--- src/rtl/adder_share_pkg.sv ---
// Shared types and constants for the adder-sharing controller slice.
package adder_share_pkg;

  typedef enum logic [1:0] {
    ST_IDLE,
    ST_CALC,
    ST_RESP
  } state_e;

  localparam int unsigned DEF_WIDTH = 32;
  localparam int unsigned DEF_NREQ  = 4;

  // Requester id width; a single requester still gets a 1-bit id.
  function automatic int unsigned id_width(input int unsigned n);
    return (n <= 1) ? 1 : $clog2(n);
  endfunction

endpackage

--- src/rtl/CSA_ADDER3.sv ---
// Shared WIDTH-bit adder: S/Cout = A + B + Cin.
module CSA_ADDER3 #(
  parameter int unsigned WIDTH = 32
) (
  input  logic [WIDTH-1:0] A,
  input  logic [WIDTH-1:0] B,
  input  logic             Cin,
  output logic [WIDTH-1:0] S,
  output logic             Cout
);

  assign {Cout, S} = {1'b0, A} + {1'b0, B} + {{WIDTH{1'b0}}, Cin};

endmodule

--- src/rtl/adder_share_ctrl_rr_arbiter.sv ---
// Round-robin arbiter: grants the first request at or after ptr, wrapping.
module rr_arbiter
  import adder_share_pkg::*;
#(
  parameter  int unsigned NREQ = DEF_NREQ,
  localparam int unsigned IDW  = id_width(NREQ)
) (
  input  logic [NREQ-1:0] req,
  input  logic [IDW-1:0]  ptr,
  output logic [NREQ-1:0] gnt,
  output logic [IDW-1:0]  gnt_id,
  output logic            gnt_any
);

  logic [IDW-1:0] idx;

  always_comb begin
    gnt     = '0;
    gnt_id  = '0;
    gnt_any = 1'b0;
    idx     = '0;
    for (int unsigned i = 0; i < NREQ; i++) begin
      idx = IDW'((32'(ptr) + i) % NREQ);
      if (!gnt_any && req[idx]) begin
        gnt_any  = 1'b1;
        gnt[idx] = 1'b1;
        gnt_id   = idx;
      end
    end
  end

endmodule

--- src/rtl/adder_share_ctrl.sv ---
// Shares one CSA_ADDER3 among NREQ requesters with round-robin grant.
// Define ADDER_OVF_EN to add the registered signed-overflow output rsp_ovf.
module adder_share_ctrl
  import adder_share_pkg::*;
#(
  parameter  int unsigned WIDTH = DEF_WIDTH,
  parameter  int unsigned NREQ  = DEF_NREQ,
  localparam int unsigned IDW   = id_width(NREQ)
) (
  input  logic                  clk,
  input  logic                  rst,
  input  logic [NREQ-1:0]       req_valid,
  output logic [NREQ-1:0]       req_ready,
  input  logic [NREQ*WIDTH-1:0] req_a,
  input  logic [NREQ*WIDTH-1:0] req_b,
  input  logic [NREQ-1:0]       req_cin,
  output logic                  rsp_valid,
  input  logic                  rsp_ready,
  output logic [IDW-1:0]        rsp_id,
  output logic [WIDTH-1:0]      rsp_sum,
  output logic                  rsp_cout,
`ifdef ADDER_OVF_EN
  output logic                  rsp_ovf,
`endif
  output logic                  busy
);

  state_e           state_q, state_d;
  logic [IDW-1:0]   rr_ptr_q, rr_ptr_d;
  logic [WIDTH-1:0] op_a_q, op_a_d, op_b_q, op_b_d;
  logic             op_cin_q, op_cin_d;
  logic [IDW-1:0]   op_id_q, op_id_d;
  logic [IDW-1:0]   rsp_id_q, rsp_id_d;
  logic [WIDTH-1:0] rsp_sum_q, rsp_sum_d;
  logic             rsp_cout_q, rsp_cout_d;
`ifdef ADDER_OVF_EN
  logic             rsp_ovf_q, rsp_ovf_d;
`endif

  logic [NREQ-1:0]  gnt;
  logic [IDW-1:0]   gnt_id;
  logic             gnt_any;
  logic [WIDTH-1:0] sel_a, sel_b, add_s;
  logic             sel_cin, add_cout;

  rr_arbiter #(.NREQ(NREQ)) u_arb (
    .req     (req_valid),
    .ptr     (rr_ptr_q),
    .gnt     (gnt),
    .gnt_id  (gnt_id),
    .gnt_any (gnt_any)
  );

  // The adder only ever sees captured operands, never live request inputs.
  CSA_ADDER3 #(.WIDTH(WIDTH)) u_adder (
    .A    (op_a_q),
    .B    (op_b_q),
    .Cin  (op_cin_q),
    .S    (add_s),
    .Cout (add_cout)
  );

  always_comb begin
    sel_a   = '0;
    sel_b   = '0;
    sel_cin = 1'b0;
    for (int unsigned i = 0; i < NREQ; i++) begin
      if (gnt[i]) begin
        sel_a   = req_a[i*WIDTH +: WIDTH];
        sel_b   = req_b[i*WIDTH +: WIDTH];
        sel_cin = req_cin[i];
      end
    end
  end

  always_comb begin
    state_d    = state_q;
    rr_ptr_d   = rr_ptr_q;
    op_a_d     = op_a_q;
    op_b_d     = op_b_q;
    op_cin_d   = op_cin_q;
    op_id_d    = op_id_q;
    rsp_id_d   = rsp_id_q;
    rsp_sum_d  = rsp_sum_q;
    rsp_cout_d = rsp_cout_q;
`ifdef ADDER_OVF_EN
    rsp_ovf_d  = rsp_ovf_q;
`endif
    unique case (state_q)
      ST_IDLE: begin
        if (gnt_any) begin
          op_a_d   = sel_a;
          op_b_d   = sel_b;
          op_cin_d = sel_cin;
          op_id_d  = gnt_id;
          rr_ptr_d = (32'(gnt_id) == NREQ - 1) ? '0 : gnt_id + 1'b1;
          state_d  = ST_CALC;
        end
      end
      ST_CALC: begin
        rsp_sum_d  = add_s;
        rsp_cout_d = add_cout;
        rsp_id_d   = op_id_q;
`ifdef ADDER_OVF_EN
        rsp_ovf_d  = (op_a_q[WIDTH-1] == op_b_q[WIDTH-1]) &&
                     (add_s[WIDTH-1] != op_a_q[WIDTH-1]);
`endif
        state_d    = ST_RESP;
      end
      ST_RESP: begin
        if (rsp_ready) state_d = ST_IDLE;
      end
      default: state_d = ST_IDLE;
    endcase
  end

  always_ff @(posedge clk or posedge rst) begin
    if (rst) begin
      state_q    <= ST_IDLE;
      rr_ptr_q   <= '0;
      op_a_q     <= '0;
      op_b_q     <= '0;
      op_cin_q   <= 1'b0;
      op_id_q    <= '0;
      rsp_id_q   <= '0;
      rsp_sum_q  <= '0;
      rsp_cout_q <= 1'b0;
`ifdef ADDER_OVF_EN
      rsp_ovf_q  <= 1'b0;
`endif
    end else begin
      state_q    <= state_d;
      rr_ptr_q   <= rr_ptr_d;
      op_a_q     <= op_a_d;
      op_b_q     <= op_b_d;
      op_cin_q   <= op_cin_d;
      op_id_q    <= op_id_d;
      rsp_id_q   <= rsp_id_d;
      rsp_sum_q  <= rsp_sum_d;
      rsp_cout_q <= rsp_cout_d;
`ifdef ADDER_OVF_EN
      rsp_ovf_q  <= rsp_ovf_d;
`endif
    end
  end

  assign req_ready = (state_q == ST_IDLE) ? gnt : '0;
  assign rsp_valid = (state_q == ST_RESP);
  assign busy      = (state_q != ST_IDLE);
  assign rsp_id    = rsp_id_q;
  assign rsp_sum   = rsp_sum_q;
  assign rsp_cout  = rsp_cout_q;
`ifdef ADDER_OVF_EN
  assign rsp_ovf   = rsp_ovf_q;
`endif

endmodule

--- config.mk ---
export PLATFORM = ihp-sg13g2
export DESIGN_NAME = adder_share_ctrl
export DESIGN_NICKNAME = d
export VERILOG_FILES = /design/src/rtl/adder_share_pkg.sv /design/src/rtl/CSA_ADDER3.sv /design/src/rtl/adder_share_ctrl_rr_arbiter.sv /design/src/rtl/adder_share_ctrl.sv
export SDC_FILE = /design/constraint.sdc
export NUM_CORES = 1
export LEC_CHECK = 0
export BUFFER_PORTS_ARGS = -buffer_cell sg13g2_buf_2
export CORE_UTILIZATION = 51
export CTS_BUF_LIST = sg13g2_buf_16
export CTS_CLUSTER_SIZE = 8
export DETAILED_ROUTE_END_ITERATION = 12
export PLACE_DENSITY = 0.88
export SETUP_SLACK_MARGIN = 0.4
export SYNTH_ARGS = -nofsm -noshare
export SYNTH_HDL_FRONTEND = slang
export SYNTH_SLANG_ARGS = --single-unit
--- constraint.sdc ---
create_clock -name clk -period 2.87 [get_ports clk]
set_input_delay 0.287 -clock clk [delete_from_list [all_inputs] [get_ports clk]]
set_output_delay 0.287 -clock clk [all_outputs]
set_load 0.05 [all_outputs]
==> results of run 1 <==
## flip-flops by register name, indices dropped and copies added (netlist names)
| register | flops |
|---|---|
| op_b_q | 32 |
| op_id_q | 2 |
| rsp_sum | 32 |
| rsp_id | 2 |
| rsp_cout | 1 |
| op_a_q | 32 |
| rr_ptr_q | 2 |
| state_q | 2 |
| op_cin_q | 1 |
## kinds of logic after synthesis
family	after synthesis	synth area share [%]
compound gates	314	26.4
simple gates	258	16.4
buf+inv	168	9.66
flops	106	40.3
xor+xnor	60	6.76
mux	3	0.437
## Yosys cell counts, types with 9 or more instances
library cell	number	area share, %
sg13g2_o21ai_1	62	4.4
sg13g2_and2_1	12	0.85
sg13g2_or2_1	9	0.63
sg13g2_nand3_1	20	1.4
sg13g2_nor3_1	14	0.99
sg13g2_a21oi_1	96	6.8
sg13g2_dfrbpq_1	106	40
sg13g2_nor2_1	111	6.3
sg13g2_a21o_1	11	1.1
sg13g2_nand2_1	60	3.4
sg13g2_buf_1	64	3.6
sg13g2_a22oi_1	74	6.2
sg13g2_inv_1	86	3.6
sg13g2_a221oi_1	70	7.9
sg13g2_xor2_1	18	2.0
sg13g2_xnor2_1	42	4.7
## layout by cell type (no fill, tap or decap), drive strengths merged, types with 18 or more instances in the layout
cell	instances
a22oi	74
buf	418
xnor2	42
nor2	111
inv	92
o21ai	62
nand2	61
nand3	20
dfrbpq	106
xor2	18
a221oi	70
a21oi	97
## cell type report
class	instances	area (um^2)
fillers	1229	8170
multi-input cells	635	6440
flip-flops and latches	106	5190
repair buffers	401	3470
clock buffers	17	771
inverters	86	468
clock inverters	6	32.7
## through the flow
step	setup slack (ps)	instances	util (%)	hold WS, ps
global placement	925	1228	63.5	271
global route	594	1251	66.7	245
CTS	769	1251	66.7	248
floorplan	553	909	-	291
finish	751	1251	66.7	267
detailed placement	791	1228	63.5	276
## tightest hold or removal path, stage by stage
cell and delay (ps):
sg13g2_buf_2 50, sg13g2_nand2b_1 60, sg13g2_nand2_1 40
## routing by layer
metal / track usage, % / vias up / part of all wire (%) / wire [um]
Metal5: 0 / - / 0 / 0
Metal4: 0.213 / 0 / 5.0 / 1710
Metal3: 17.8 / 272 / 42 / 14300
Metal2: 30.7 / 3561 / 53 / 18400
Metal1: - / 3968 / - / -
## path summary, 6_finish.rpt
| check | start | end | slack (ps) | depth (start not counted) |
|---|---|---|---|---|
| max | op_b_q[9] | rsp_sum[30] | 750 | 12 |
| min | rsp_ready | state_q[1] | 270 | 3 |
| min reg2reg | rsp_sum[21] | rsp_sum[21] | 280 | 2 |
| max reg2reg | op_b_q[9] | rsp_sum[30] | 750 | 12 |
| max in group asynchronous | rst | op_b_q[1] | 1610 | 5 |
| min in group asynchronous | rst | rsp_sum[9] | 470 | 2 |
## power by group
group	total (mW)	internal (mW)	switching, mW
Combinational	4.11	1.58	2.53
Clock	1.29	0.861	0.432
Sequential	3.59	3.09	0.502
==> flow_summary.json, run 1 <==
{
  "overflow": 0,
  "power_mw": 8.99,
  "num_rows": 41,
  "vdd.ir_drop.worst_uv": 12300,
  "rsz0062_at_grt": "no",
  "data_required_time_of_the_critical_path_ps": 2960,
  "dpl_cell_area_um2": 15600,
  "htreeDepth": 4,
  "io-pin-count": 308,
  "first_pass_grt_wire_length_mm": 51.6,
  "final_max_slew_viol_count": 0,
  "post_synth_inst_count": 909,
  "diodes": 0,
  "routed_wl_mm": 34.4,
  "num-nets-final": 1514,
  "ys_warn_count": 1,
  "sort_of_element_at_the_start_of_the_critical_path": "register",
  "io_buffer_count": 307,
  "first_global_vias": 7621,
  "postCtsResizedCells": 0,
  "grt_usage_pct": 11.8,
  "clock_tree.root_cell": "sg13g2_buf_16",
  "yosys_register_bits": 106,
  "routedWlPerCell_um": 27.5,
  "post-route-min-period_ps": 2120,
  "pwr_density_cell_nw_per_um2": 549,
  "total_leakage_power_nw": 623,
  "number_of_antenna_violations_at_the_first_check_in_global_routing": 0,
  "routed_via_density": 6.24,
  "fin_crit_sh_pct": 73.8,
  "tightestPinTransition_ps": 524,
  "yosys_most_used_dff": "sg13g2_dfrbpq_1",
  "path_cells": "buf_1 -> or2_1 -> a221oi_1 -> o21ai_1 -> a21o_1 -> o21ai_1 -> nand4_1 -> nand3_1 -> a221oi_1 -> nor3_2 -> mux2_2 -> nand2_1",
  "first_pass_iters": 4,
  "initial_utilization_pct": 52.5,
  "synth.distinct_cells": 34,
  "route.vias.total": 7801,
  "status": "finished with violations",
  "violations": "fanout limit",
  "synth.yosys.seq_area_share_pct": 40.3,
  "clk_latency_ps": 220,
  "clock_tree.buffer_depth": 2,
  "grt_start_max_net_pins": 17,
  "clkSlewWorstSetupHoldPaths_ps": 30,
  "dp_hpwl_mm": 28.8,
  "number_of_max_fanout_violations_in_the_final_report": 1,
  "timing.critical_path.fanout_max": 8,
  "clkSinkCount": 106,
  "drive_gt1_share_pct": 26.7,
  "drt.antenna.violating_nets": 0,
  "die-height_um": 194,
  "critical-path-max-stage-delay_ps": 250,
  "post-cts-setup-buffer-count": 0,
  "finalSetupViolations": 0,
  "cts_hold_buffers": 0,
  "fin_area_um2": 16400,
  "synth_area_um2": 12900,
  "cts_tree": "built",
  "cp_slowest_cell": "sg13g2_o21ai_1",
  "critPathKind": "register to register",
  "relSlewSlack_pct": 79.1,
  "placeableCoreArea_um2": 24500,
  "layout-area-overhead-vs-synth_pct": 27.2,
  "die_area_um2": 37600,
  "tns_ps": 0,
  "gp_routability_congestion": 0.610,
  "end_kind": "register",
  "fin_worst_skew_ps": 15.8,
  "cp.arrival_ps": 2210,
  "hold_violations": 0,
  "cts_made_buffers": 17,
  "n_tap_cell": 0,
  "largest_delay_contributor_family_on_the_critical_path": "compound AO/OA/AOI/OAI gates",
  "synth_area_per_cell_um2": 14.2,
  "max_cap_violation_count": 0,
  "crit_buf_inv": 1,
  "initialDrtViolationCount": 689,
  "remaining_drc_errors": 0,
  "worstHoldPathType": "input pin to register",
  "fmax_mhz": 472,
  "dieWidth_um": 194,
  "synth_nets": 1176
}
Power figures use the tool's default switching activity.
==> run 2: changes to the inputs <==
- clock period: 2.87 -> 2 ns (I/O delays scaled with it)
==> run 2 against run 1 <==
Compared with the run above: global-route usage grew 0.37 points; clock skew shrank 10 ps; routed wire length grew 10%; the run still ends with fanout limit unresolved; sequential share of layout area shrank 1.7 points; critical path type unchanged; first-iteration DRC count shrank 6.2%; total power grew 58%; count of clock-buffer cells in the layout is the same.
==> flow_summary.json, run 2 (same netlist as run 1, synthesis figures left out) <==
{
  "layout.cells.most_common": "sg13g2_buf_2",
  "critPathKind": "register to register",
  "number_of_antenna_violations_at_the_first_check_in_global_routing": 0,
  "end_kind": "register",
  "placed_cells": 1243,
  "initialDrtViolationCount": 646,
  "data_required_time_of_the_critical_path_ps": 2090,
  "io-pin-count": 308,
  "routedWlPerCell_um": 27.7,
  "first_global_vias": 7780,
  "timing.rr.end": "rsp_sum[18]",
  "first_pass_grt_wire_length_mm": 52.9,
  "max_cap_violation_count": 0,
  "wl_metal4_mm": 2.91,
  "die-height_um": 194,
  "detailedPlace.worstSlack_ps": 66.1,
  "stdcell_count": 1369,
  "clock_tree.buffer_depth": 2,
  "routed_wl_mm": 37.9,
  "placeableCoreArea_um2": 24500,
  "clkSinkCount": 106,
  "ff2ff_path_depth": 20,
  "endpoint": "rsp_sum[18]",
  "num-nets-final": 1624,
  "worstHoldPathType": "input pin to register",
  "sort_of_element_at_the_start_of_the_critical_path": "register",
  "combinationalPowerShare_pct": 49.9,
  "power_frac_seq_pct": 36.6,
  "violations": "fanout limit",
  "n_tap_cell": 0,
  "number_of_max_fanout_violations_in_the_final_report": 1,
  "diodes": 0,
  "fin_worst_skew_ps": 5.74,
  "overflow": 0,
  "relSlewSlack_pct": 84.6,
  "crit-reg2reg-launch": "op_b_q[18]",
  "route.vias.total": 8510,
  "post-route-min-period_ps": 1970,
  "route.layer.metal2.wl_mm": 19.7,
  "dieWidth_um": 194,
  "grt_start_max_net_pins": 17,
  "fmax_mhz": 507,
  "clock_tree.root_cell": "sg13g2_buf_16",
  "drive_gt1_share_pct": 30.2,
  "total_switching_power_mw": 5.56,
  "htreeDepth": 4,
  "final_max_slew_viol_count": 0,
  "grt_usage_pct": 12.2,
  "power.share.switching_pct": 39.3,
  "internal-power_mw": 8.60,
  "initial_utilization_pct": 52.5,
  "fin_worst_hold_slack_ps": 195,
  "cts_made_buffers": 17,
  "rsz0062_at_grt": "yes",
  "gp_routability_congestion": 0.609,
  "clkSlewWorstSetupHoldPaths_ps": 30,
  "dp_hpwl_mm": 29.1,
  "total_leakage_power_nw": 574,
  "remaining_drc_errors": 0,
  "reg2reg_slack_ps": 30,
  "pwr_density_cell_nw_per_um2": 810,
  "tightestPinTransition_ps": 386,
  "clk_latency_ps": 220,
  "cp.arrival_ps": 2060,
  "drt.antenna.violating_nets": 0,
  "hold_violations": 0,
  "finalSetupViolations": 0,
  "die_area_um2": 37600,
  "critical_path.startpoint": "op_b_q[18]",
  "fin_crit_sh_pct": 98.6,
  "io_buffer_count": 307,
  "cts_tree": "built",
  "first_pass_iters": 5,
  "finalWorstSetupSlack_ps": 28.9,
  "clock_power_share_pct": 13.5,
  "timing.critical_path.fanout_max": 5,
  "vdd.ir_drop.worst_uv": 17600,
  "routed_via_density": 6.22,
  "mostFrequentLayoutCells": "328 x sg13g2_buf_2, 179 x sg13g2_buf_1, 104 x sg13g2_nor2_1, 97 x sg13g2_inv_1, 90 x sg13g2_a21oi_1",
  "fillers": 1143,
  "metal3_length_mm": 15.3,
  "status": "finished with violations",
  "num_rows": 41,
  "layout-area-overhead-vs-synth_pct": 35.6
}
==> run 2: cell types whose count changed in the layout (fill, tap and decap cells not counted), moves of 7 or more <==
cell             previous run  this run
sg13g2_buf_1               91       179
sg13g2_dfrbpq_1           106        76
sg13g2_dfrbpq_2             0        30
sg13g2_buf_2              310       328
sg13g2_nor2_1             111       104
sg13g2_nor2_2               0         7
==> run 2: critical path, stage by stage, from the launching register on <==
cell and delay [ps]:
sg13g2_dfrbpq_2 210, sg13g2_xor2_1 140, sg13g2_buf_1 100, sg13g2_buf_1 80, sg13g2_buf_1 70, sg13g2_buf_1 70, sg13g2_buf_1 70, sg13g2_buf_1 80
sg13g2_buf_1 80, sg13g2_buf_1 70, sg13g2_buf_1 70, sg13g2_buf_1 80, sg13g2_buf_1 80, sg13g2_buf_1 70, sg13g2_buf_1 70, sg13g2_buf_1 80
sg13g2_buf_1 70, sg13g2_buf_1 80, sg13g2_buf_1 80, sg13g2_xor2_1 120, sg13g2_o21ai_1 80
==> run 2: layout make-up <==
cell class	count	area [um^2]	area share (%)
multi-input combinational	635	6550	37.5
sequential	106	5250	30.0
timing repair buffer	511	4350	24.9
clock buffer	17	771	4.41
inverter	86	474	2.71
clock inverter	14	76.2	0.436
==> run 2: through the flow <==
| step | utilization, % | instance area (um^2) | total power, mW | TNS, ps |
|---|---|---|---|---|
| 6_report | 71.2 | 17500 | 14.2 | 0 |
| 5_1_grt | 71.2 | 17500 | 15.0 | -89.9 |
| 4_1_cts | 69.2 | 17000 | 13.4 | 0 |
| 3_5_place_dp | 64.2 | 15800 | 11.1 | 0 |
| 3_3_place_gp | 64.2 | 15800 | 10.9 | 0 |
| 2_1_floorplan | - | 12900 | 9.61 | 0 |
==> run 2: power groups by stage <==
stage,clock [mW],sequential (mW),combinational [mW]
6_report,1.91,5.18,7.07
5_1_grt,1.99,5.28,7.68
4_1_cts,1.91,5.14,6.34
3_5_place_dp,0,5.15,5.95
3_3_place_gp,0,5.08,5.80
2_1_floorplan,0,5.41,4.20
==> run 2: repair_timing <==
item                       4_1_cts  5_1_grt
gates resized for setup         23       39
hold buffers                     0        0
pin swaps                       33       39
setup buffers                   44       51
setup endpoints to repair       61       48
==> run 2: worst min path at each step <==
| stage | start | end | slack [ps] | cells past startpoint |
|---|---|---|---|---|
| final | rsp_ready | state_q[1] | 190 | 3 |
| after global routing | rsp_ready | state_q[1] | 190 | 3 |
| after floorplan | op_id_q[1] | op_id_q[1] | 290 | 1 |
| after CTS | rsp_ready | state_q[1] | 170 | 3 |
| after detailed placement | rsp_sum[17] | rsp_sum[17] | 270 | 2 |
| after global placement | rsp_sum[27] | rsp_sum[27] | 270 | 2 |
==> run 2: routing by layer <==
| layer | part of all wire (%) | track usage (%) |
|---|---|---|
| Metal2 | 52 | 31.8 |
| Metal3 | 40 | 18.0 |
| Metal4 | 7.7 | 0.486 |
| Metal5 | 0.071 | 0 |
==> run 3: changes to the inputs <==
- MAX_ROUTING_LAYER: unset -> Metal4
==> run 3 against run 2 <==
Compared with the run above: the flow still finishes with violations (fanout limit); clock power barely moved; sequential power hardly changed; critical path depth unchanged; non-clock buffer count is the same; setup slack better by 13 ps; utilization is the same; final area unchanged; cell count unchanged; count of clock-buffer cells in the layout unchanged; flip-flop and latch count stayed put; register-to-register slack is essentially flat; fmax up 0.66%.
==> flow_summary.json, run 3 (same netlist as run 1, synthesis figures left out) <==
{
  "status": "finished with violations",
  "violations": "fanout limit",
  "relSlewSlack_pct": 84.6,
  "clock_tree.buffer_depth": 2,
  "fin_area_um2": 17500,
  "io_buffer_count": 307,
  "layout.cells.most_common": "sg13g2_buf_2",
  "routed_wl_mm": 38.0,
  "timing.rr.end": "rsp_sum[18]",
  "remaining_drc_errors": 0,
  "cp.arrival_ps": 2050,
  "fin_crit_sh_pct": 97.9,
  "pwr_density_cell_nw_per_um2": 812,
  "critPathKind": "register to register",
  "clkSinkCount": 106,
  "vdd.ir_drop.worst_uv": 17700,
  "power_frac_seq_pct": 36.5,
  "combinationalPowerShare_pct": 50.0,
  "hold_depth": 3,
  "htreeDepth": 4,
  "die-height_um": 194,
  "cts_made_buffers": 17,
  "fmax_mhz": 511,
  "tns_ps": 0,
  "total_leakage_power_nw": 574,
  "clock_power_share_pct": 13.5,
  "finalWorstSetupSlack_ps": 41.8,
  "internal-power_mw": 8.60,
  "routedWlPerCell_um": 27.8,
  "sequential_cell_area_um2": 5250,
  "rsz0062_at_grt": "yes",
  "initial_utilization_pct": 52.5,
  "mostFrequentLayoutCells": "328 x sg13g2_buf_2, 179 x sg13g2_buf_1, 104 x sg13g2_nor2_1, 97 x sg13g2_inv_1, 90 x sg13g2_a21oi_1",
  "drive_gt1_share_pct": 30.2,
  "num_rows": 41,
  "hold_violations": 0,
  "data_required_time_of_the_critical_path_ps": 2090,
  "fillers": 1142,
  "end_kind": "register",
  "power.share.switching_pct": 39.4,
  "cts_tree": "built",
  "sort_of_element_at_the_start_of_the_critical_path": "register",
  "post-route-min-period_ps": 1960,
  "number_of_max_fanout_violations_in_the_final_report": 1,
  "clk_latency_ps": 220,
  "timing.critical_path.fanout_max": 5,
  "final_max_slew_viol_count": 0,
  "initialDrtViolationCount": 624,
  "clock_tree.root_cell": "sg13g2_buf_16",
  "first_pass_iters": 5,
  "diodes": 0,
  "placeableCoreArea_um2": 24500,
  "io-pin-count": 308,
  "route.vias.total": 8496,
  "multi_input_comb_area_um2": 6550,
  "dp_hpwl_mm": 29.1,
  "grt_start_max_net_pins": 17,
  "worstHoldPathType": "input pin to register",
  "routed_via_density": 6.21,
  "timing.hold.worst.start": "rsp_ready",
  "drt.antenna.violating_nets": 0,
  "grt_usage_pct": 16.9,
  "die_area_um2": 37600,
  "fin_worst_skew_ps": 7.39,
  "finish.utilization_pct": 71.2,
  "detailedPlace.worstSlack_ps": 66.1,
  "finalSetupViolations": 0,
  "layout-area-overhead-vs-synth_pct": 35.6,
  "max_cap_violation_count": 0,
  "clkSlewWorstSetupHoldPaths_ps": 30,
  "first_pass_grt_wire_length_mm": 52.9,
  "tightestPinTransition_ps": 386,
  "gp_routability_congestion": 0.768,
  "first_global_vias": 7830,
  "number_of_antenna_violations_at_the_first_check_in_global_routing": 0,
  "dieWidth_um": 194,
  "dpl_cell_area_um2": 15800,
  "power_mw": 14.2,
  "overflow": 0,
  "ff2ff_path_depth": 20,
  "n_tap_cell": 0,
  "crit-reg2reg-launch": "op_b_q[18]",
  "num-nets-final": 1624,
  "worstHoldEndpoint": "state_q[1]",
  "total_switching_power_mw": 5.59,
  "reg2reg_slack_ps": 40
}
-- run 3: cell type report --
cell class | count | area share, %
multi-input cells | 635 | 37.5
flip-flops and latches | 106 | 30.0
repair buffers | 511 | 24.9
clock buffers | 17 | 4.41
inverters | 86 | 2.71
clock inverters | 14 | 0.436
-- run 3: worst max-delay path, cell delays in order, from the launching register on --
cell	delay [ps]
sg13g2_dfrbpq_2	210
sg13g2_xor2_1	140
sg13g2_buf_1	100
sg13g2_buf_1	70
sg13g2_buf_1	60
sg13g2_buf_1	70
sg13g2_buf_1	70
sg13g2_buf_1	70
sg13g2_buf_1	70
sg13g2_buf_1	80
sg13g2_buf_1	80
sg13g2_buf_1	80
sg13g2_buf_1	90
sg13g2_buf_1	70
sg13g2_buf_1	60
sg13g2_buf_1	80
sg13g2_buf_1	80
sg13g2_buf_1	80
sg13g2_buf_1	80
sg13g2_xor2_1	120
sg13g2_o21ai_1	80
-- run 3: how the worst max path moves through the flow --
| stage | startpoint | endpoint | slack [ps] | depth (start not counted) |
|---|---|---|---|---|
| after global routing | op_b_q[18] | rsp_sum[18] | -60 | 20 |
| final | op_b_q[18] | rsp_sum[18] | 40 | 20 |
| after floorplan | op_a_q[10] | rsp_cout | 330 | 12 |
| after detailed placement | op_a_q[10] | rsp_sum[31] | 70 | 10 |
| after CTS | op_b_q[8] | rsp_sum[31] | 210 | 11 |
| after global placement | op_b_q[5] | rsp_sum[31] | 150 | 11 |
-- run 3: repair_timing --
item	4_1_cts	5_1_grt
resized for setup	23	39
setup buffers	44	51
pin swaps	33	42
hold buffers	0	0
setup endpoints to repair	61	48
-- run 3: power by group through the flow --
stage	sequential [mW]	combinational, mW	clock [mW]
floorplan	5.41	4.20	0
global placement	5.08	5.80	0
detailed placement	5.15	5.95	0
CTS	5.14	6.34	1.91
global route	5.28	7.68	1.99
finish	5.19	7.09	1.91
-- run 3: through the flow --
step / cells / hold WS [ps]
2_1_floorplan: 909 / 291
3_3_place_gp: 1243 / 271
3_5_place_dp: 1243 / 275
4_1_cts: 1318 / 171
5_1_grt: 1369 / 188
6_report: 1369 / 191
-- run 3: per-layer routing --
| layer | vias up | wire, um | global-route usage (%) | share of wire (%) |
|---|---|---|---|---|
| Metal4 | 0 | 2550 | 0.486 | 6.7 |
| Metal3 | 403 | 15300 | 18.1 | 40 |
| Metal1 | 4195 | - | - | - |
| Metal5 | - | 0 | - | 0 |
| Metal2 | 3898 | 20200 | 31.7 | 53 |
